`src/rtl/fetch_pkg.sv`:
```
// Shared types and constants for the fetch/unescape front end.
// Prefix decode helper maps a byte to its flag bit.
package fetch_pkg;

  typedef enum logic [1:0] {
    S_PREFIX = 2'd0,
    S_BODY   = 2'd1,
    S_ERROR  = 2'd2
  } state_e;

  localparam logic [7:0] PFX_OPSIZE   = 8'h66;
  localparam logic [7:0] PFX_ADDRSIZE = 8'h67;
  localparam logic [7:0] PFX_LOCK     = 8'hF0;
  localparam logic [7:0] PFX_REPNE    = 8'hF2;
  localparam logic [7:0] PFX_REP      = 8'hF3;
  localparam logic [7:0] ESCAPE_0F    = 8'h0F;

  typedef struct packed {
    logic opsize;
    logic addrsize;
    logic lock;
    logic rep;
    logic repne;
    logic esc;
  } flags_t;

  // All-zero result means the byte is not a legacy prefix
  function automatic flags_t pfx_flag(input logic [7:0] b);
    flags_t f;
    f = '0;
    unique case (1'b1)
      (b == PFX_OPSIZE):   f.opsize   = 1'b1;
      (b == PFX_ADDRSIZE): f.addrsize = 1'b1;
      (b == PFX_LOCK):     f.lock     = 1'b1;
      (b == PFX_REPNE):    f.repne    = 1'b1;
      (b == PFX_REP):      f.rep      = 1'b1;
      default:             f = '0;
    endcase
    return f;
  endfunction

endpackage

```
`src/rtl/fetch_unescape_byte_queue.sv`:
```
// Circular byte queue: single-byte push, variable pop,
// and a WINDOW-byte read port starting at the head.
module byte_queue
  import fetch_pkg::*;
#(
  parameter int DEPTH  = 16,
  parameter int WINDOW = 11
) (
  input  logic                      clk,
  input  logic                      rst_n,
  input  logic                      clr,
  input  logic                      push,
  input  logic [7:0]                push_byte,
  input  logic [3:0]                pop_len,
  output logic [$clog2(DEPTH):0]    count,
  output logic [8*WINDOW-1:0]       window
);

  localparam int AW = $clog2(DEPTH);
  localparam int CW = AW + 1;

  logic [7:0]    mem_q [DEPTH];
  logic [7:0]    mem_d [DEPTH];
  logic [AW-1:0] head_q, head_d;
  logic [CW-1:0] count_q, count_d;
  logic [AW-1:0] tail;

  always_comb begin
    tail    = head_q + count_q[AW-1:0];
    mem_d   = mem_q;
    head_d  = head_q + AW'(pop_len);
    count_d = count_q + CW'(push) - CW'(pop_len);
    if (clr) begin
      head_d  = '0;
      count_d = '0;
    end else if (push) begin
      mem_d[tail] = push_byte;
    end
  end

  always_ff @(posedge clk or negedge rst_n) begin
    if (!rst_n) begin
      head_q  <= '0;
      count_q <= '0;
      for (int i = 0; i < DEPTH; i++) mem_q[i] <= '0;
    end else begin
      head_q  <= head_d;
      count_q <= count_d;
      mem_q   <= mem_d;
    end
  end

  always_comb begin
    window = '0;
    for (int k = 0; k < WINDOW; k++)
      window[8*k +: 8] = mem_q[head_q + AW'(k)];
  end

  assign count = count_q;

endmodule

```
`src/rtl/fetch_unescape.sv`:
```
// Fetch front end: strips legacy prefixes and 0F escape into flags.
// Optional retired-instruction counter: FETCH_INSTR_COUNT_EN.
module fetch_unescape
  import fetch_pkg::*;
#(
  parameter int DEPTH        = 16,
  parameter int WINDOW       = 11,
  parameter int MAX_PREFIXES = 4
) (
  input  logic                  clk,
  input  logic                  rst_n,
  input  logic                  flush,
  input  logic                  in_valid,
  output logic                  in_ready,
  input  logic [7:0]            in_byte,
  output logic                  out_valid,
  input  logic                  out_ready,
  input  logic [3:0]            consume_len,
  output logic [8*WINDOW-1:0]   unescaped_instr,
  output logic                  prefix_operand_16bit,
  output logic                  prefix_address_16bit,
  output logic                  prefix_lock,
  output logic                  prefix_rep,
  output logic                  prefix_repne,
  output logic                  is_escaped,
  output logic                  fetch_error,
  output logic [31:0]           instr_count
);

  localparam int CW = $clog2(DEPTH) + 1;
  localparam int PW = $clog2(MAX_PREFIXES + 1);

  state_e        state_q, state_d;
  flags_t        flags_q, flags_d;
  logic [PW-1:0] pfx_q, pfx_d;
  logic [CW-1:0] q_count;
  logic [3:0]    pop_len;
  logic          push;
  logic          hs;
  logic          legal_len;
  logic [7:0]    head;
  flags_t        head_pfx;

  assign in_ready  = (q_count < CW'(DEPTH)) && !flush;
  assign push      = in_valid && in_ready;
  assign out_valid = (state_q == S_BODY) && (q_count >= CW'(WINDOW));
  assign hs        = out_valid && out_ready;
  assign legal_len = (consume_len != 4'd0) && (consume_len <= 4'(WINDOW));
  assign head      = unescaped_instr[7:0];
  assign head_pfx  = pfx_flag(head);

  byte_queue #(
    .DEPTH  (DEPTH),
    .WINDOW (WINDOW)
  ) u_queue (
    .clk       (clk),
    .rst_n     (rst_n),
    .clr       (flush),
    .push      (push),
    .push_byte (in_byte),
    .pop_len   (pop_len),
    .count     (q_count),
    .window    (unescaped_instr)
  );

  always_comb begin
    state_d = state_q;
    flags_d = flags_q;
    pfx_d   = pfx_q;
    pop_len = 4'd0;
    if (flush) begin
      state_d = S_PREFIX;
      flags_d = '0;
      pfx_d   = '0;
    end else begin
      unique case (state_q)
        S_PREFIX: begin
          if (q_count != '0) begin
            if (head_pfx != '0) begin
              if (pfx_q == PW'(MAX_PREFIXES)) begin
                state_d = S_ERROR;
              end else begin
                pop_len = 4'd1;
                pfx_d   = pfx_q + PW'(1);
                flags_d = flags_q | head_pfx;
              end
            end else if (head == ESCAPE_0F) begin
              pop_len     = 4'd1;
              flags_d.esc = 1'b1;
              state_d     = S_BODY;
            end else begin
              state_d = S_BODY;
            end
          end
        end
        S_BODY: begin
          if (hs) begin
            if (legal_len) begin
              pop_len = consume_len;
              flags_d = '0;
              pfx_d   = '0;
              state_d = S_PREFIX;
            end else begin
              state_d = S_ERROR;
            end
          end
        end
        S_ERROR: state_d = S_ERROR;
        default: state_d = S_PREFIX;
      endcase
    end
  end

  always_ff @(posedge clk or negedge rst_n) begin
    if (!rst_n) begin
      state_q <= S_PREFIX;
      flags_q <= '0;
      pfx_q   <= '0;
    end else begin
      state_q <= state_d;
      flags_q <= flags_d;
      pfx_q   <= pfx_d;
    end
  end

  assign prefix_operand_16bit = flags_q.opsize;
  assign prefix_address_16bit = flags_q.addrsize;
  assign prefix_lock          = flags_q.lock;
  assign prefix_rep           = flags_q.rep;
  assign prefix_repne         = flags_q.repne;
  assign is_escaped           = flags_q.esc;
  assign fetch_error          = (state_q == S_ERROR);

`ifdef FETCH_INSTR_COUNT_EN
  logic [31:0] icnt_q, icnt_d;
  logic        retire;

  // Counter survives flush; only reset clears it
  assign retire = hs && legal_len && !flush;

  always_comb icnt_d = icnt_q + 32'(retire);

  always_ff @(posedge clk or negedge rst_n) begin
    if (!rst_n) icnt_q <= '0;
    else        icnt_q <= icnt_d;
  end

  assign instr_count = icnt_q;
`else
  assign instr_count = '0;
`endif

endmodule

```
`config.mk`:
```
export PLATFORM = ihp-sg13g2
export DESIGN_NAME = fetch_unescape
export DESIGN_NICKNAME = d
export VERILOG_FILES = /design/src/rtl/fetch_pkg.sv /design/src/rtl/fetch_unescape_byte_queue.sv /design/src/rtl/fetch_unescape.sv
export SDC_FILE = /design/constraint.sdc
export NUM_CORES = 1
export LEC_CHECK = 0
export ABC_CLOCK_PERIOD_IN_PS = 1960
export BUFFER_PORTS_ARGS = -buffer_cell sg13g2_buf_4
export CAP_MARGIN = 10
export CORE_MARGIN = 20
export CORE_UTILIZATION = 55
export DETAILED_ROUTE_END_ITERATION = 6
export PLACE_DENSITY = 0.79
export SLEW_MARGIN = 20
export SYNTH_ARGS = -nofsm -noshare
export SYNTH_HDL_FRONTEND = slang
export SYNTH_SLANG_ARGS = --single-unit
```
`constraint.sdc`:
```
create_clock -name clk -period 1.96 [get_ports clk]
set_input_delay 0.392 -clock clk [delete_from_list [all_inputs] [get_ports clk]]
set_output_delay 0.392 -clock clk [all_outputs]
set_load 0.01 [all_outputs]
```
`ihp-sg13g2_excerpts/config.mk`:
```
# Some lines of ihp-sg13g2/config.mk
# A value set with ?= is a default, which the design's own settings replace.
export DONT_USE_CELLS += \
sg13g2_lgcp_1 \
sg13g2_sighold \
sg13g2_slgcp_1 \
sg13g2_dfrbp_2
export MIN_ROUTING_LAYER    ?= Metal2
export MAX_ROUTING_LAYER    ?= Metal5
```
`ihp-sg13g2_excerpts/tech.lef`:
```
# Some lines of ihp-sg13g2/lef/sg13g2_tech.lef
LAYER Metal2
  TYPE ROUTING ;
  DIRECTION VERTICAL ;
  PITCH 0.48 ;
  WIDTH 0.20 ;
END Metal2
LAYER Metal3
  TYPE ROUTING ;
  DIRECTION HORIZONTAL ;
  PITCH 0.42 ;
  WIDTH 0.20 ;
END Metal3
LAYER Metal4
  TYPE ROUTING ;
  DIRECTION VERTICAL ;
  PITCH 0.48 ;
  WIDTH 0.20 ;
END Metal4
LAYER Metal5
  TYPE ROUTING ;
  DIRECTION HORIZONTAL ;
  PITCH 0.42 ;
  WIDTH 0.20 ;
END Metal5
# Some lines of ihp-sg13g2/lef/sg13g2_stdcell.lef
SITE CoreSite
  CLASS CORE ;
  SIZE 0.48 BY 3.78 ;
END CoreSite
```
`ihp-sg13g2_excerpts/setRC.tcl`:
```
# Some lines of ihp-sg13g2/setRC.tcl
# kohm/um and pF/um, for estimates until the routed wires are extracted.
set_layer_rc -layer Metal2 -resistance 2.53519E-03 -capacitance 1.69121E-04
set_layer_rc -layer Metal3 -resistance 1.54329E-03 -capacitance 1.82832E-04
set_layer_rc -layer Metal4 -resistance 6.31424E-04 -capacitance 1.66454E-04
set_layer_rc -layer Metal5 -resistance 6.84051E-04 -capacitance 8.57431E-05
set_wire_rc -signal -resistance 2.07259E-03 -capacitance 1.73072E-04
set_wire_rc -clock -resistance 2.48603E-03 -capacitance 1.44812E-04
```
`ihp-sg13g2_excerpts/cells.lib`:
```
/* An excerpt, not the whole library; the values are those that the flow read. Cells: for some kinds
   of gate, the type with the most instances after synthesis (run 1). Some cells of the worst setup
   path after layout (run 1) are included. Delay tables are given for some arcs of that path, cut to
   the rows and columns near its slews and loads. Of an arc's conditions, only those that set its
   delay on the path are kept. Everything else is left out. */
/* ihp-sg13g2/lib/sg13g2_stdcell_typ_1p20V_25C.lib */
library (sg13g2_stdcell_typ_1p20V_25C) {
  delay_model : table_lookup;
  capacitive_load_unit (1,pf);
  leakage_power_unit : "1pW";
  time_unit : "1ns";
  voltage_unit : "1V";
  nom_temperature : 25;
  nom_voltage : 1.2;
  operating_conditions (sg13g2_stdcell_typ_1p20V_25C) {
    process : 1;
    temperature : 25;
    voltage : 1.2;
  }
  lu_table_template (TIMING_DELAY_7x7ds1) {
    variable_1 : input_net_transition;
    variable_2 : total_output_net_capacitance;
  }
  cell (sg13g2_a221oi_1) {
    area : 14.5152;
    pin (Y) {
      direction : "output";
      function : "!((A1*A2)+(B1*B2)+C1)";
      max_capacitance : 0.3;
      timing () {
        related_pin : "C1";
        timing_sense : negative_unate;
        timing_type : combinational;
        when : "(!A1 * !A2 * B1 * !B2)";
        cell_rise (TIMING_DELAY_7x7ds1) {
          index_1 ("0.0186, 0.0966, 0.174");
          index_2 ("0.001, 0.0234");
          values ( \
            "0.0608354, 0.227885", \
            "0.0892334, 0.26018", \
            "0.109292, 0.292247" \
          );
        }
      }
    }
    pin (A1) {
      direction : "input";
      capacitance : 0.00296655;
    }
    pin (A2) {
      direction : "input";
      capacitance : 0.00300247;
    }
    pin (B1) {
      direction : "input";
      capacitance : 0.00292453;
    }
    pin (B2) {
      direction : "input";
      capacitance : 0.00302059;
    }
    pin (C1) {
      direction : "input";
      capacitance : 0.0028559;
    }
  }
  cell (sg13g2_buf_1) {
    area : 7.2576;
    cell_leakage_power : 110.317;
    pin (X) {
      direction : "output";
      function : "A";
      max_capacitance : 0.3;
    }
    pin (A) {
      direction : "input";
      capacitance : 0.00226339;
    }
  }
  cell (sg13g2_buf_2) {
    area : 9.072;
    pin (X) {
      direction : "output";
      function : "A";
      max_capacitance : 0.6;
      timing () {
        related_pin : "A";
        timing_sense : positive_unate;
        timing_type : combinational;
        cell_fall (TIMING_DELAY_7x7ds1) {
          index_1 ("0.0186, 0.0966, 0.174, 0.3294");
          index_2 ("0.001, 0.0468, 0.078");
          values ( \
            "0.0610477, 0.122568, 0.157706", \
            "0.0973287, 0.160149, 0.195372", \
            "0.121182, 0.185907, 0.221283", \
            "0.154834, 0.224317, 0.259635" \
          );
        }
      }
    }
    pin (A) {
      direction : "input";
      capacitance : 0.00261926;
    }
  }
  cell (sg13g2_dfrbpq_1) {
    area : 48.9888;
    cell_leakage_power : 510.516;
    pin (Q) {
      direction : "output";
      function : "IQ";
      max_capacitance : 0.3;
    }
    pin (CLK) {
      direction : "input";
      capacitance : 0.00276968;
    }
    pin (D) {
      direction : "input";
      capacitance : 0.00141962;
    }
    pin (RESET_B) {
      direction : "input";
      capacitance : 0.00508666;
    }
    ff (IQ,IQN) {
      clear : "RESET_B'";
      clocked_on : "CLK";
      next_state : "D";
    }
  }
  cell (sg13g2_dfrbpq_2) {
    area : 50.8032;
    pin (Q) {
      direction : "output";
      function : "IQ";
      max_capacitance : 0.6;
      timing () {
        related_pin : "CLK";
        timing_sense : non_unate;
        timing_type : rising_edge;
        cell_rise (TIMING_DELAY_7x7ds1) {
          index_1 ("0.0186, 0.0966");
          index_2 ("0.001, 0.0468");
          values ( \
            "0.167479, 0.239245", \
            "0.205028, 0.276785" \
          );
        }
      }
    }
    pin (CLK) {
      direction : "input";
      capacitance : 0.00277906;
    }
    pin (D) {
      direction : "input";
      capacitance : 0.00142328;
    }
    pin (RESET_B) {
      direction : "input";
      capacitance : 0.00513072;
    }
    ff (IQ,IQN) {
      clear : "RESET_B'";
      clocked_on : "CLK";
      next_state : "D";
    }
  }
  cell (sg13g2_mux2_1) {
    area : 18.144;
    cell_leakage_power : 246.339;
    pin (X) {
      direction : "output";
      function : "(!S*A0)+(S*A1)";
      max_capacitance : 0.3;
    }
    pin (A0) {
      direction : "input";
      capacitance : 0.00278055;
    }
    pin (A1) {
      direction : "input";
      capacitance : 0.00288461;
    }
    pin (S) {
      direction : "input";
      capacitance : 0.00505031;
    }
  }
  cell (sg13g2_nor2_1) {
    area : 7.2576;
    cell_leakage_power : 82.9235;
    pin (Y) {
      direction : "output";
      function : "!(A+B)";
      max_capacitance : 0.3;
    }
    pin (A) {
      direction : "input";
      capacitance : 0.00304068;
    }
    pin (B) {
      direction : "input";
      capacitance : 0.00291906;
    }
  }
  cell (sg13g2_o21ai_1) {
    area : 9.072;
    pin (Y) {
      direction : "output";
      function : "!((A1+A2)*B1)";
      max_capacitance : 0.3;
      timing () {
        related_pin : "A1";
        timing_sense : negative_unate;
        timing_type : combinational;
        cell_fall (TIMING_DELAY_7x7ds1) {
          index_1 ("0.0186, 0.0966, 0.174");
          index_2 ("0.001, 0.0234");
          values ( \
            "0.0463427, 0.141384", \
            "0.0732122, 0.176555", \
            "0.089886, 0.206298" \
          );
        }
      }
    }
    pin (A1) {
      direction : "input";
      capacitance : 0.00337155;
    }
    pin (A2) {
      direction : "input";
      capacitance : 0.0033406;
    }
    pin (B1) {
      direction : "input";
      capacitance : 0.00320963;
    }
  }
}
```
# [Word level (Yosys, flattened, before mapping)]
# Index checks and enable logic that the tools add are counted.
[word_totals] reg_bits=148 word_cells=178
[op_classes] add_sub_neg=15 magnitude_cmp=16 eq_ne=17 mux=74 bitwise_logic=14 n_reduce_logical=16
[ops] operator="$bmux W8 S4" count=11
[ops] operator="$mux W8" count=23
[ops] operator="$bwmux W128" count=1
[ops] operator="$ge A5 B5 Y1 const B" count=12
[ops] operator="$not A4 Y5" count=12
[ops] operator="$demux W8 S4" count=1
[ops] operator="$mux W6" count=5
[ops] operator="$eq A8 B8 Y1 const B" count=3
[ops] operator="$mux W4" count=6
[ops] operator="$mux W3" count=6
[ops] operator="$add A4 B3 Y4 const B" count=4
[ops] operator="$eq A8 B7 Y1 const B" count=2
[ops] operator="$ne A3 B3 Y1 const B" count=5
[ops] operator="$add A4 B4 Y4 const B" count=3
[ops] operator="$mux W2" count=6
[ops] operator="$ne A4 B4 Y1 const B" count=3
[ops] operator="$pmux W6 S2" count=1
[ops] operator="$reduce_and A6 Y1" count=2
[ops] operator="$mux W5" count=2
[ops] operator="$mux W1" count=9
[ops] operator="$add A4 B2 Y4 const B" count=2
[ops] operator="$add A4 B4 Y4" count=2
[ops] operator="$eq A8 B4 Y1 const B" count=1
[ops] operator="$pmux W4 S2" count=1
[ops] operator="other kinds (24)" count=29

# [Longest topological paths before layout]
# Gate-level depths: netlist (run 1).
[depth] ltp_word=13 ltp_mapped=17 mapped_depth_nobuf=12

# [Modules after synthesis]
# Synthesis (run 1) repeated with hierarchy kept, for this count alone.
[unflattened] hier_cells=1082 area_unflattened_um2=21385.9
[modules_own_cells] mod="byte_queue" n_inst=1 cells_each=943 area_each_um2=19738.5
[modules_own_cells] mod="fetch_unescape" n_inst=1 cells_each=139 area_each_um2=1647.4

# [Least setup slack after synthesis (run 1)]
# No wires, ideal clock.
[synth_timing] kind="register to register" from="reg u_queue.head_q[0]" to="reg u_queue.count_q[1], in the netlist u_queue.count[1]" setup_time_ns=0.118 arrival_ns=2.040 t_required_ns=1.842 slack_ns=-0.198 stages_incl_launch_ff=17 path_cell_list="dfrbpq_1 > buf_8 > buf_16 > buf_16 > mux2_1 > mux4_1 > mux2_1 > buf_1 > or3_1 > a221oi_1 > buf_2 > a21o_1 > buf_8 > or2_2 > buf_8 > mux2_1 > mux2_1"
[synth_between] elab_chain_len=13 word_cells_on_any_way=23 cone_classes="add/sub: 1; eq/ne: 6; mux: 14; bitwise: 1; reduce/logical: 1"
[synth_lines] item="start: declaration" line_no="fetch_unescape_byte_queue.sv:24" source="logic [AW-1:0] head_q, head_d;"
[synth_lines] item="start signal: assignment" line_no="fetch_unescape_byte_queue.sv:43" source="head_q <= '0;"
[synth_lines] item="start signal: assignment" line_no="fetch_unescape_byte_queue.sv:47" source="head_q <= head_d;"
[synth_lines] item="$not A4 Y5 (implied by the code) *" line_no="fetch_unescape_byte_queue.sv:56" source="window[8*k +: 8] = mem_q[head_q + AW'(k)];"
[synth_lines] item="$bmux W8 S4 *" line_no="fetch_unescape_byte_queue.sv:56"
[synth_lines] item="$mux W8 (implied by the code) * (2 in a row)" line_no="fetch_unescape_byte_queue.sv:56"
[synth_lines] item="via unescaped_instr[4]" line_no="fetch_unescape.sv:19" source="output logic [8*WINDOW-1:0] unescaped_instr,"
[synth_lines] item="$eq A8 B8 Y1, or another cell as far along" line_no="fetch_pkg.sv:35" source="(b == PFX_REPNE): f.repne = 1'b1;"
[synth_lines] item="$mux W1" line_no="fetch_pkg.sv:31" source="unique case (1'b1)"
[synth_lines] item="$reduce_bool A6 Y1" line_no="fetch_unescape.sv:79" source="if (head_pfx != '0) begin"
[synth_lines] item="$mux W4 *" line_no="fetch_unescape.sv:79"
[synth_lines] item="$mux W4 *" line_no="fetch_unescape.sv:78" source="if (q_count != '0) begin"
[synth_lines] item="$pmux W4 S2 *" line_no="fetch_unescape.sv:76" source="unique case (state_q)"
[synth_lines] item="$mux W4 *" line_no="fetch_unescape.sv:71" source="if (flush) begin"
[synth_lines] item="$sub A5 B4 Y5 *" line_no="fetch_unescape_byte_queue.sv:32" source="count_d = count_q + CW'(push) - CW'(pop_len);"
[synth_lines] item="$mux W5 *" line_no="fetch_unescape_byte_queue.sv:33" source="if (clr) begin"
[synth_lines] item="via u_queue.count_d[1]" line_no="fetch_unescape_byte_queue.sv:25" source="logic [CW-1:0] count_q, count_d;"
[synth_lines] item="end signal: assignment" line_no="fetch_unescape_byte_queue.sv:48" source="count_q <= count_d;"
[synth_lines] item="end: declaration" line_no="fetch_unescape_byte_queue.sv:25"
# Mark *: on every way through the listed nets, which the timed path passes. The rest lies on a longest branch. The select of a mux whose other input is x is not followed.
# A chain may end at the register's enable or synchronous reset.

# [Final worst setup path (run 1)]
[layout_timing] from="reg u_queue.head_q[0]" to="reg pfx_q[2]"
[layout_between] elab_chain_len=9 word_cells_on_any_way=17 cone_classes="eq/ne: 6; mux: 8; bitwise: 1; reduce/logical: 2"
[layout_lines] item="$not A4 Y5 (implied by the code) *" line_no="fetch_unescape_byte_queue.sv:56"
[layout_lines] item="$bmux W8 S4 *" line_no="fetch_unescape_byte_queue.sv:56"
[layout_lines] item="$mux W8 (implied by the code) * (2 in a row)" line_no="fetch_unescape_byte_queue.sv:56"
[layout_lines] item="$eq A8 B8 Y1, or another cell as far along" line_no="fetch_pkg.sv:35"
[layout_lines] item="$mux W1" line_no="fetch_pkg.sv:31"
[layout_lines] item="$reduce_bool A6 Y1 *" line_no="fetch_unescape.sv:79"
[layout_lines] item="$ne A3 B3 Y1 (no line) *"
[layout_lines] item="$reduce_and A6 Y1 (no line) *"
[layout_lines] item="end signal: assignment" line_no="fetch_unescape.sv:122" source="pfx_q <= pfx_d;"
[layout_lines] item="end: declaration" line_no="fetch_unescape.sv:35" source="logic [PW-1:0] pfx_q, pfx_d;"
# Mark *: on every way between the ends. The rest lies on a longest branch, timed or not. The select of a mux whose other input is x is not followed.

# [The excerpt's cells in the synthesized netlist (run 1)]
[synth_cell_usage] lib_cell="mux2_1" count=421 area_um2=7638.6
[synth_cell_usage] lib_cell="buf_1" count=185 area_um2=1342.7
[synth_cell_usage] lib_cell="dfrbpq_1" count=148 area_um2=7250.3
[synth_cell_usage] lib_cell="nor2_1" count=39 area_um2=283.0
[synth_cell_usage] lib_cell="o21ai_1" count=34 area_um2=308.4
[synth_cell_usage] lib_cell="buf_2" count=10 area_um2=90.7
[synth_cell_usage] lib_cell="a221oi_1" count=7 area_um2=101.6
[synth_cell_usage] lib_cell="other types (28)" count=306 area_um2=5744.2
[synth_cell_usage] lib_cell="all cells" count=1150 area_um2=22759.7

# [Slew, load and delay along the final worst setup path (run 1)]
# Loads are pin plus wire capacitance. Wire resistance can move a delay away from a plain table lookup.
[layout_path_start] kind="register to register" launch_clock_arrival_ns=0.3715
[layout_path_arcs] lib_cell="dfrbpq_2" pins="CLK->Q" edges="rise->rise" input_wire_delay_ns=0.0000 input_transition_ns=0.0262 load_pF=0.0417 arc_delay_ns=0.2345 out_arrival_ns=0.6061
[layout_path_arcs] lib_cell="buf_16" pins="A->X" edges="rise->rise" input_wire_delay_ns=0.0006 input_transition_ns=0.0944 load_pF=0.1211 arc_delay_ns=0.1139 out_arrival_ns=0.7205
[layout_path_arcs] lib_cell="buf_16" pins="A->X" edges="rise->rise" input_wire_delay_ns=0.0036 input_transition_ns=0.0457 load_pF=0.0424 arc_delay_ns=0.0772 out_arrival_ns=0.8013
[layout_path_arcs] lib_cell="buf_8" pins="A->X" edges="rise->rise" input_wire_delay_ns=0.0004 input_transition_ns=0.0252 load_pF=0.0146 arc_delay_ns=0.0644 out_arrival_ns=0.8661
[layout_path_arcs] lib_cell="mux2_2" pins="S->X" edges="rise->fall" input_wire_delay_ns=0.0001 input_transition_ns=0.0210 load_pF=0.0134 arc_delay_ns=0.1822 out_arrival_ns=1.0484
[layout_path_arcs] lib_cell="mux4_1" pins="A3->X" edges="fall->fall" input_wire_delay_ns=0.0002 input_transition_ns=0.0507 load_pF=0.0072 arc_delay_ns=0.2066 out_arrival_ns=1.2552
[layout_path_arcs] lib_cell="a221oi_1" pins="A2->Y" edges="fall->rise" input_wire_delay_ns=0.0001 input_transition_ns=0.0496 load_pF=0.0135 arc_delay_ns=0.2420 out_arrival_ns=1.4973
[layout_path_arcs] lib_cell="nand3_1" pins="A->Y" edges="rise->fall" input_wire_delay_ns=0.0002 input_transition_ns=0.2272 load_pF=0.0112 arc_delay_ns=0.1746 out_arrival_ns=1.6721
[layout_path_arcs] lib_cell="a221oi_1" pins="C1->Y" edges="fall->rise" input_wire_delay_ns=0.0001 input_transition_ns=0.1418 load_pF=0.0057 arc_delay_ns=0.1380 out_arrival_ns=1.8102
[layout_path_arcs] lib_cell="buf_2" pins="A->X" edges="rise->rise" input_wire_delay_ns=0.0001 input_transition_ns=0.1394 load_pF=0.0177 arc_delay_ns=0.1329 out_arrival_ns=1.9432
[layout_path_arcs] lib_cell="buf_1" pins="A->X" edges="rise->rise" input_wire_delay_ns=0.0005 input_transition_ns=0.0498 load_pF=0.0061 arc_delay_ns=0.0781 out_arrival_ns=2.0218
[layout_path_arcs] lib_cell="o21ai_1" pins="A1->Y" edges="rise->fall" input_wire_delay_ns=0.0001 input_transition_ns=0.0350 load_pF=0.0178 arc_delay_ns=0.1243 out_arrival_ns=2.1461
[layout_path_arcs] lib_cell="buf_2" pins="A->X" edges="fall->fall" input_wire_delay_ns=0.0002 input_transition_ns=0.1345 load_pF=0.0206 arc_delay_ns=0.1362 out_arrival_ns=2.2824
[layout_path_arcs] lib_cell="nor3_2" pins="B->Y" edges="fall->rise" input_wire_delay_ns=0.0001 input_transition_ns=0.0461 load_pF=0.0054 arc_delay_ns=0.0934 out_arrival_ns=2.3758
[layout_path_arcs] lib_cell="a21oi_1" pins="B1->Y" edges="rise->fall" input_wire_delay_ns=0.0000 input_transition_ns=0.0822 load_pF=0.0073 arc_delay_ns=0.0601 out_arrival_ns=2.4360
[layout_path_arcs] lib_cell="o21ai_1" pins="A2->Y" edges="fall->rise" input_wire_delay_ns=0.0001 input_transition_ns=0.0754 load_pF=0.0026 arc_delay_ns=0.0917 out_arrival_ns=2.5278
[layout_path_end] arrival_ns=2.5279 t_required_ns=2.1999 slack_ns=-0.3280

==> impl_metrics.yaml, run 1 <==
status:
  status: "complete, but fails checks"
  failed_checks: "fanout limit, setup timing"
die:
  coreArea_um2: 40700
  nWellTaps: 0
  fp.dieH_um: 243
  placementRows: 53
  die_area_um2: 59300
  die_w_um: 243
  start_util: 0.560
  io_pins: 146
detailed_routing:
  wl_metal3_um: 26400
  routedWlPerCell_um: 42.1
  drtPass1Iterations: 5
  drt_wl_total_um: 65700
  drtIter0Drc: 926
  vias: 11589
  drc: 0
  wl_metal4_um: 6230
  ant_nets: 0
  wl_metal2_um: 32800
  viasPerCell: 7.42
worst_setup_path:
  arrival_ns: 2.53
  start_kind: "register"
  slowest_stage: "a221oi_1"
  cp_top_family: "compound AO/OA/AOI/OAI gates"
  timing.rr.start: "u_queue.head_q[0]"
  critPathMaxFanout: 8
  r2r_slack_ns: -0.33
  crit_path_start: "u_queue.head_q[0]"
  path_class: "register to register"
  required_ns: 2.20
  r2r_cells: 15
  r2r_end: "pfx_q[2]"
  cp-end-kind: "register"
  path_cells: "buf_16 > buf_16 > buf_8 > mux2_2 > mux4_1 > a221oi_1 > nand3_1 > a221oi_1 > buf_2 > buf_1 > o21ai_1 > buf_2 > nor3_2 > a21oi_1 > o21ai_1"
  crit_buf_inv: 6
  max_stage_delay_ns: 0.24
logic_synthesis:
  seq_area_frac_synth: 0.319
  synthCells: 1150
  synthFlopType: "dfrbpq_1"
  syn-cell-area_um2: 22800
  ys_warn_count: 1
  ys_types: 35
  syn_area_per_cell_um2: 19.8
  ys_ff_latch: 148
cts:
  cts_buffer_depth: 3
  clock_tree.root_cell: "buf_8"
  cts_tree: "done"
  clkTransAtPathRegs_ns: 0.03
  hold_buffers: 0
  htree_levels: 5
  clk_latency_ns: 0.40
  cts_buffers: 49
  clock_sinks: 148
worst_hold_path:
  holdPathEnd: "state_q[0]"
  hold_path_depth: 2
  hp-class: "input port to register"
  hp-start: "flush"
placed_design:
  dp_hpwl_um: 42200
  dpl_cell_area_um2: 25700
  io_buffers: 113
  gp_congestion: 0.526
  dp.cells: 1402
power_and_ir_drop:
  p_comb_frac: 0.221
  max-vdd-ir-drop_mv: 7.63
  power_frac_seq: 0.444
  p_per_area_nw_per_um2: 358
  clkPwrFrac: 0.335
  p_sw_frac: 0.229
  power.net_switching_uw: 2470
  internal_power_uw: 8310
  power.leakage_uw: 1.01
grt:
  first_global_vias: 10929
  grt_start_max_net_pins: 17
  grt_pass1_wl_um: 86200
  overflow: 0
  grt_antenna_before_repair: 0
  grt_usage: 0.131
timing:
  clock_skew_ns: 0.0287
  drv_fanout: 1
  relSlewSlack: 0.874
  fin_setup_tns_ns: -27.90
  layout_min_cycle_time_ns: 2.29
  period_share: 1.17
  fin_ws_ns: -0.328
  max_slew.worst_pin.slew_ns: 0.316
  rsz0062_at_grt: "yes"
  finalHoldViolations: 0
  max_freq_ghz: 0.437
  slew_viol_final: 0
  finalSetupViolCount: 228
  whs_ns: 0.184
layout:
  final_common_cell: "mux2_1"
  n_antenna_cell: 0
  fillCellCount: 1438
  layout_common_cells: "mux2_1, buf_1, dfrbpq_1"
  instances_no_fill: 1561
  final_layout_size_suffix_gt1_frac: 0.265
  final_cell_area_um2: 30100
  layout-area-overhead-vs-synth_pct: 32.4
  nNetsFinal: 1568
flow_run:
  max_cap_violations: 0
Yosys cell counts (2+ instances only):
master,number,area (um^2)
nor2b_1,13,118
nor3_1,9,81.6
dfrbpq_1,148,7250
xnor2_1,11,160
buf_8,5,118
nand4_1,2,21.8
nand2_1,34,247
mux2_2,2,39.9
mux4_1,91,3470
a21o_1,6,76.2
buf_4,7,102
inv_1,14,76.2
or3_1,2,25.4
xor2_1,11,160
a22oi_1,4,43.4
buf_1,185,1340
and2_1,19,172
or2_1,6,54.4
nand2b_1,16,145
a21oi_1,22,200
mux2_1,421,7640
nor4_1,6,65.3
buf_2,10,90.7
nor2_1,39,283
o21ai_1,34,308
a221oi_1,7,102
buf_16,3,136
nand3_1,14,127
and3_1,3,38.1
layer usage:
metal,vias up,part of all wire,track usage
Metal4,20,0.095,0.0109
Metal1,5138,-,-
Metal5,-,0.0034,0.000708
Metal2,5677,0.50,0.334
Metal3,754,0.40,0.193
sequential cells by signal, indices dropped and copies added (netlist names):
name	count
u_queue.mem_q	128
u_queue.count	5
u_queue.head_q	4
pfx_q	3
state_q	2
is_escaped	1
prefix_address_16bit	1
prefix_lock	1
prefix_operand_16bit	1
prefix_rep	1
prefix_repne	1
per-stage QoR:
step,util,power [uW],setup slack (ns)
detailed placement,0.632,6870,-0.254
global route,0.741,11100,-0.433
global placement,0.632,6830,-0.179
finish,0.741,10800,-0.328
floorplan,-,6040,-0.164
CTS,0.711,10500,-0.199
power groups by stage:
| stage | clock network, uW | logic (uW) | registers (uW) |
|---|---|---|---|
| 2_1_floorplan | 0 | 1370 | 4670 |
| 3_3_place_gp | 0 | 2050 | 4780 |
| 3_5_place_dp | 0 | 2100 | 4780 |
| 4_1_cts | 3570 | 2190 | 4750 |
| 5_1_grt | 3770 | 2510 | 4800 |
| 6_report | 3610 | 2380 | 4790 |
worst max-delay path by stage:
stage / end / depth (start not counted)
2_1_floorplan: u_queue.count[1] / 16
3_3_place_gp: u_queue.count[1] / 11
3_5_place_dp: u_queue.count[1] / 11
4_1_cts: unescaped_instr[79] / 11
5_1_grt: prefix_repne / 15
6_report: pfx_q[2] / 15
cells by family after synthesis:
kind of cell,count (synthesis),share of synthesized area
mux,514,0.490
buf+inv,224,0.0820
simple gates,168,0.0634
flops,148,0.319
compound gates,73,0.0320
xor+xnor,22,0.0140
other cells,1,0.000319
timing repair:
| item | CTS | global route |
|---|---|---|
| endpoints found under the setup margin | 119 | 231 |
| pin swaps | 21 | 30 |
| setup buffers | 45 | 69 |
| resized for setup | 198 | 133 |
cell type report:
class | count | area [um^2] | share of cell area
Clock buffer | 49 | 1500 | 0.0499
Sequential cell | 148 | 7260 | 0.241
Multi-Input combinational cell | 777 | 13800 | 0.460
Tie cell | 32 | 232 | 0.00771
Timing Repair Buffer | 529 | 7130 | 0.237
Clock inverter | 12 | 65.3 | 0.00217
Inverter | 14 | 96.2 | 0.00319
Power figures use the tool's default switching activity.
==> run 2: changes to the inputs <==
--- a/config.mk
+++ b/config.mk
@@ -11,6 +11,7 @@
 export CORE_MARGIN = 20
 export CORE_UTILIZATION = 55
 export DETAILED_ROUTE_END_ITERATION = 6
+export GPL_TIMING_DRIVEN = 0
 export PLACE_DENSITY = 0.79
 export SLEW_MARGIN = 20
 export SYNTH_ARGS = -nofsm -noshare
==> impl_metrics.yaml, run 2 (same netlist as run 1, synthesis figures left out) <==
layout:
  final_common_cell: "mux2_1"
  layout_common_cells: "mux2_1, buf_1, dfrbpq_1"
  n_antenna_cell: 0
  fillCellCount: 1286
  largest_reg_flops: 128
  layout-area-overhead-vs-synth_pct: 42.3
  final_layout_size_suffix_gt1_frac: 0.276
  final_cell_area_um2: 32400
  nNetsFinal: 1628
  top_register: "u_queue.mem_q"
worst_hold_path:
  holdPathEnd: "prefix_repne"
  hp-start: "prefix_repne"
  hold_path_depth: 2
  hp-class: "register to register"
power_and_ir_drop:
  power.leakage_uw: 0.934
  power.net_switching_uw: 2710
  internal_power_uw: 8430
  max-vdd-ir-drop_mv: 7.10
  p_comb_frac: 0.247
  p_sw_frac: 0.244
  power_frac_seq: 0.423
  clkPwrFrac: 0.330
  p_per_area_nw_per_um2: 344
  p_total_uw: 11100
grt:
  grt_usage: 0.176
  first_global_vias: 11711
  grt_pass1_wl_um: 110000
  grt_start_max_net_pins: 17
  grt_antenna_before_repair: 0
  overflow: 0
worst_setup_path:
  crit_path_start: "u_queue.head_q[0]"
  path_cells: "buf_16 > buf_1 > buf_8 > mux4_1 > mux2_1 > o21ai_1 > buf_2 > inv_4 > nand2b_1 > nand3_1 > a221oi_1 > buf_2 > o21ai_1 > buf_4 > nor2_2 > nand3_1 > buf_4 > o21ai_1"
  r2r_slack_ns: -0.74
  path_class: "register to register"
  max_stage_delay_ns: 0.26
  arrival_ns: 2.95
  required_ns: 2.21
  start_kind: "register"
  critPathMaxFanout: 5
  cp_top_family: "buffers and inverters"
  timing.rr.start: "u_queue.head_q[0]"
  cp-end-kind: "register"
  crit_top_cell: "o21ai_1"
  slowest_stage: "mux4_1"
  r2r_cells: 18
  crit_buf_inv: 8
  r2r_end: "prefix_address_16bit"
timing:
  finalSetupViolCount: 236
  max_freq_ghz: 0.370
  relSlewSlack: 0.877
  slew_viol_final: 0
  fin_setup_tns_ns: -114.86
  period_share: 1.38
  rsz0062_at_grt: "yes"
  whs_ns: 0.285
  layout_min_cycle_time_ns: 2.70
  clock_skew_ns: 0.0158
  max_slew.worst_pin.slew_ns: 0.308
  drv_fanout: 1
  fin_ws_ns: -0.741
  finalHoldViolations: 0
status:
  status: "complete, but fails checks"
  failed_checks: "fanout limit, setup timing"
detailed_routing:
  drt_wl_total_um: 90800
  vias: 13377
  drtIter0Drc: 1957
  routedWlPerCell_um: 56.0
  drc: 0
  ant_nets: 0
  drtPass1Iterations: 5
  viasPerCell: 8.25
flow_run:
  max_cap_violations: 0
cts:
  cts_buffers: 49
  cts_buffer_depth: 3
  clkTransAtPathRegs_ns: 0.03
  cts_tree: "done"
  clock_tree.root_cell: "buf_8"
  clock_sinks: 148
  hold_buffers: 0
  clk_latency_ns: 0.39
  htree_levels: 5
die:
  start_util: 0.560
  coreArea_um2: 40700
  placementRows: 53
  die_w_um: 243
  die_area_um2: 59300
  nWellTaps: 0
  io_pins: 146
  fp.dieH_um: 243
placed_design:
  io_buffers: 101
  gp_congestion: 0.520
  dp_hpwl_um: 50100
  dpl_cell_area_um2: 25200
run 2: power groups by stage:
| stage | Combinational (uW) | Sequential (uW) | Clock, uW |
|---|---|---|---|
| floorplan | 1370 | 4670 | 0 |
| global placement | 2070 | 4710 | 0 |
| detailed placement | 2140 | 4710 | 0 |
| CTS | 2330 | 4680 | 3560 |
| global route | 2860 | 4730 | 3780 |
| finish | 2750 | 4720 | 3670 |
run 2: layout make-up:
cell class | count | area (um^2) | share of cell area
clock buffer | 49 | 1500 | 0.0464
sequential | 148 | 7260 | 0.224
inverter | 14 | 83.5 | 0.00258
clock inverter | 12 | 65.3 | 0.00202
tie | 32 | 232 | 0.00717
timing repair buffer | 396 | 6410 | 0.198
multi-input combinational | 777 | 13900 | 0.429
buffer | 193 | 2930 | 0.0906
run 2: worst min-delay path: stages, from the launching register on:
cell	delay, ns
dfrbpq_1	0.17
nand2_1	0.04
o21ai_1	0.04
run 2: through the flow:
step                setup WS, ns  std cells   util
finish                    -0.741       1621  0.796
global route              -0.824       1621  0.796
CTS                       -0.535       1545  0.753
detailed placement         -2.01       1377  0.619
global placement          -0.729       1282  0.602
floorplan                 -0.164       1181      -
run 2: repair_timing:
action	4_1_cts	5_1_grt
setup endpoints to repair	236	236
pin swaps	36	49
setup buffers	117	92
cloned	0	0
gates resized for setup	432	145
run 2: routing by layer:
layer / part of all wire / track usage / wire (um)
Metal4: 0.21 / 0.0622 / 19100
Metal3: 0.37 / 0.247 / 33800
Metal2: 0.41 / 0.420 / 37000
Metal5: 0.010 / 0 / 907
run 2: worst max path at each step:
stage,to,slack (ns),cells past startpoint
floorplan,u_queue.count[1],-0.16,16
global placement,unescaped_instr[48],-0.73,9
detailed placement,unescaped_instr[37],-2.01,17
CTS,unescaped_instr[51],-0.54,16
global route,prefix_address_16bit,-0.82,18
finish,prefix_address_16bit,-0.74,18
==> run 3: changes to the inputs <==
==> constraint.sdc (replaced) <==
create_clock -name clk -period 1.96 [get_ports clk]
set_input_delay 0.196 -clock clk [delete_from_list [all_inputs] [get_ports clk]]
set_output_delay 0.196 -clock clk [all_outputs]
set_load 0.01 [all_outputs]
==> impl_metrics.yaml, run 3 (same netlist as run 1, synthesis figures left out) <==
power_and_ir_drop:
  p_sw_frac: 0.246
  power_frac_seq: 0.424
  p_per_area_nw_per_um2: 346
  max-vdd-ir-drop_mv: 8.96
  power.leakage_uw: 0.961
  p_comb_frac: 0.243
  power.net_switching_uw: 2740
  internal_power_uw: 8390
  clkPwrFrac: 0.333
worst_setup_path:
  cp-end-kind: "register"
  critPathMaxFanout: 5
  start_kind: "register"
  arrival_ns: 2.80
  path_class: "register to register"
  path_cells: "buf_1 > mux4_1 > nand2_1 > nand3_1 > o21ai_1 > buf_2 > inv_4 > nand2b_1 > nand3_1 > a221oi_1 > buf_2 > buf_1 > o21ai_1 > buf_4 > nor2_2 > buf_2 > nand2_2 > o21ai_1"
  required_ns: 2.18
  slowest_stage: "mux4_1"
  max_stage_delay_ns: 0.29
  r2r_slack_ns: -0.62
layout:
  final_common_cell: "mux2_1"
  layout-area-overhead-vs-synth_pct: 41.4
  fillCellCount: 1215
  instances_no_fill: 1604
  finish.utilization: 0.791
  top_register: "u_queue.mem_q"
  final_layout_size_suffix_gt1_frac: 0.282
  layout_common_cells: "mux2_1, buf_1, dfrbpq_1"
  n_antenna_cell: 0
  largest_reg_flops: 128
  nNetsFinal: 1611
cts:
  clock_tree.root_cell: "buf_8"
  clk_latency_ns: 0.40
  clock_sinks: 148
  clkTransAtPathRegs_ns: 0.03
  cts_tree: "done"
  cts_buffers: 49
  hold_buffers: 0
  htree_levels: 5
  cts_buffer_depth: 3
timing:
  relSlewSlack: 0.875
  finalHoldViolations: 0
  period_share: 1.32
  layout_min_cycle_time_ns: 2.58
  max_slew.worst_pin.slew_ns: 0.312
  fin_ws_ns: -0.620
  clock_skew_ns: 0.0197
  rsz0062_at_grt: "yes"
  finalSetupViolCount: 232
  max_freq_ghz: 0.388
  drv_fanout: 1
  slew_viol_final: 0
grt:
  first_global_vias: 11773
  grt_antenna_before_repair: 0
  grt_usage: 0.180
  overflow: 0
  grt_pass1_wl_um: 112000
  grt_start_max_net_pins: 17
detailed_routing:
  drc: 0
  viasPerCell: 8.30
  routedWlPerCell_um: 55.1
  drtIter0Drc: 1770
  vias: 13319
  ant_nets: 0
  drtPass1Iterations: 5
  drt_wl_total_um: 88400
placed_design:
  dp_hpwl_um: 49900
  dp.cells: 1378
  io_buffers: 101
  gp_congestion: 0.518
die:
  start_util: 0.560
  fp.dieH_um: 243
  io_pins: 146
  die_w_um: 243
  die_area_um2: 59300
  nWellTaps: 0
  placementRows: 53
  coreArea_um2: 40700
status:
  status: "complete, but fails checks"
  failed_checks: "fanout limit, setup timing"
flow_run:
  max_cap_violations: 0
worst_hold_path:
  hp-class: "input port to register"
## run 3: cell types whose count changed in the layout (fill, tap and decap cells not counted), moves of 5 or more
cell    delta
buf_1     -16
buf_2      -9
buf_4     +13
buf_16     -5
## run 3: path summary, 6_finish.rpt
kind / from / endpoint / cells past startpoint
hold reg to reg: prefix_rep / prefix_rep / 2
setup reg to reg: u_queue.head_q[0] / pfx_q[1] / 18
setup / recovery: u_queue.head_q[0] / pfx_q[1] / 18
max in group asynchronous: rst_n / u_queue.mem_q[42] / 5
hold / removal: in_byte[6] / u_queue.mem_q[118] / 2
min in group asynchronous: rst_n / u_queue.mem_q[95] / 3
## run 3: per-layer routing
metal   vias up  wire, um  global-route usage
Metal1     5225         -                   -
Metal2     6402     37000               0.431
Metal3     1574     33700               0.249
Metal4      118     17000              0.0617
Metal5        -       728             0.00366
## run 3: cell type report
cell class	count	area, um^2	area share
plain buffers	194	2820	0.0877
clock buffers	49	1500	0.0467
clock inverters	12	65.3	0.00203
inverters	14	83.5	0.00259
multi-input cells	777	13900	0.433
flip-flops and latches	148	7250	0.225
tie cells	32	232	0.00722
repair buffers	378	6290	0.195
## run 3: power by group through the flow
stage	clock network [uW]	logic, uW	registers, uW
final	3710	2700	4720
after CTS	3580	2350	4690
after detailed placement	0	2150	4720
after global placement	0	2070	4710
after floorplan	0	1370	4670
after global routing	3800	2790	4740
## run 3: per-stage QoR
stage	total power, uW	setup TNS (ns)	worst slack (ns)	hold slack [ns]	area, um^2
2_1_floorplan	6040	-0.415	-0.164	0.285	23000
3_3_place_gp	6780	-75.41	-0.715	0.274	24500
3_5_place_dp	6860	-311.28	-2.03	0.279	25200
4_1_cts	10600	-27.36	-0.353	0.0714	30900
5_1_grt	11300	-89.66	-0.674	0.0716	32200
6_report	11100	-65.05	-0.620	0.0810	32200
## run 3: timing repair
action,CTS,global route
gates cloned,0,0
endpoints found under the setup margin,236,231
pin swaps,34,41
setup buffers,121,71
resized for setup,457,103
## run 3: worst max-delay path: cells and delay by family (launching register included)
family                 cells  cell delay [ns]
AND/OR/NAND/NOR            6             0.58
buffers and inverters      7             0.75
multiplexers               1             0.29
AO/OA/AOI/OAI              4             0.57
flip-flops                 1             0.21
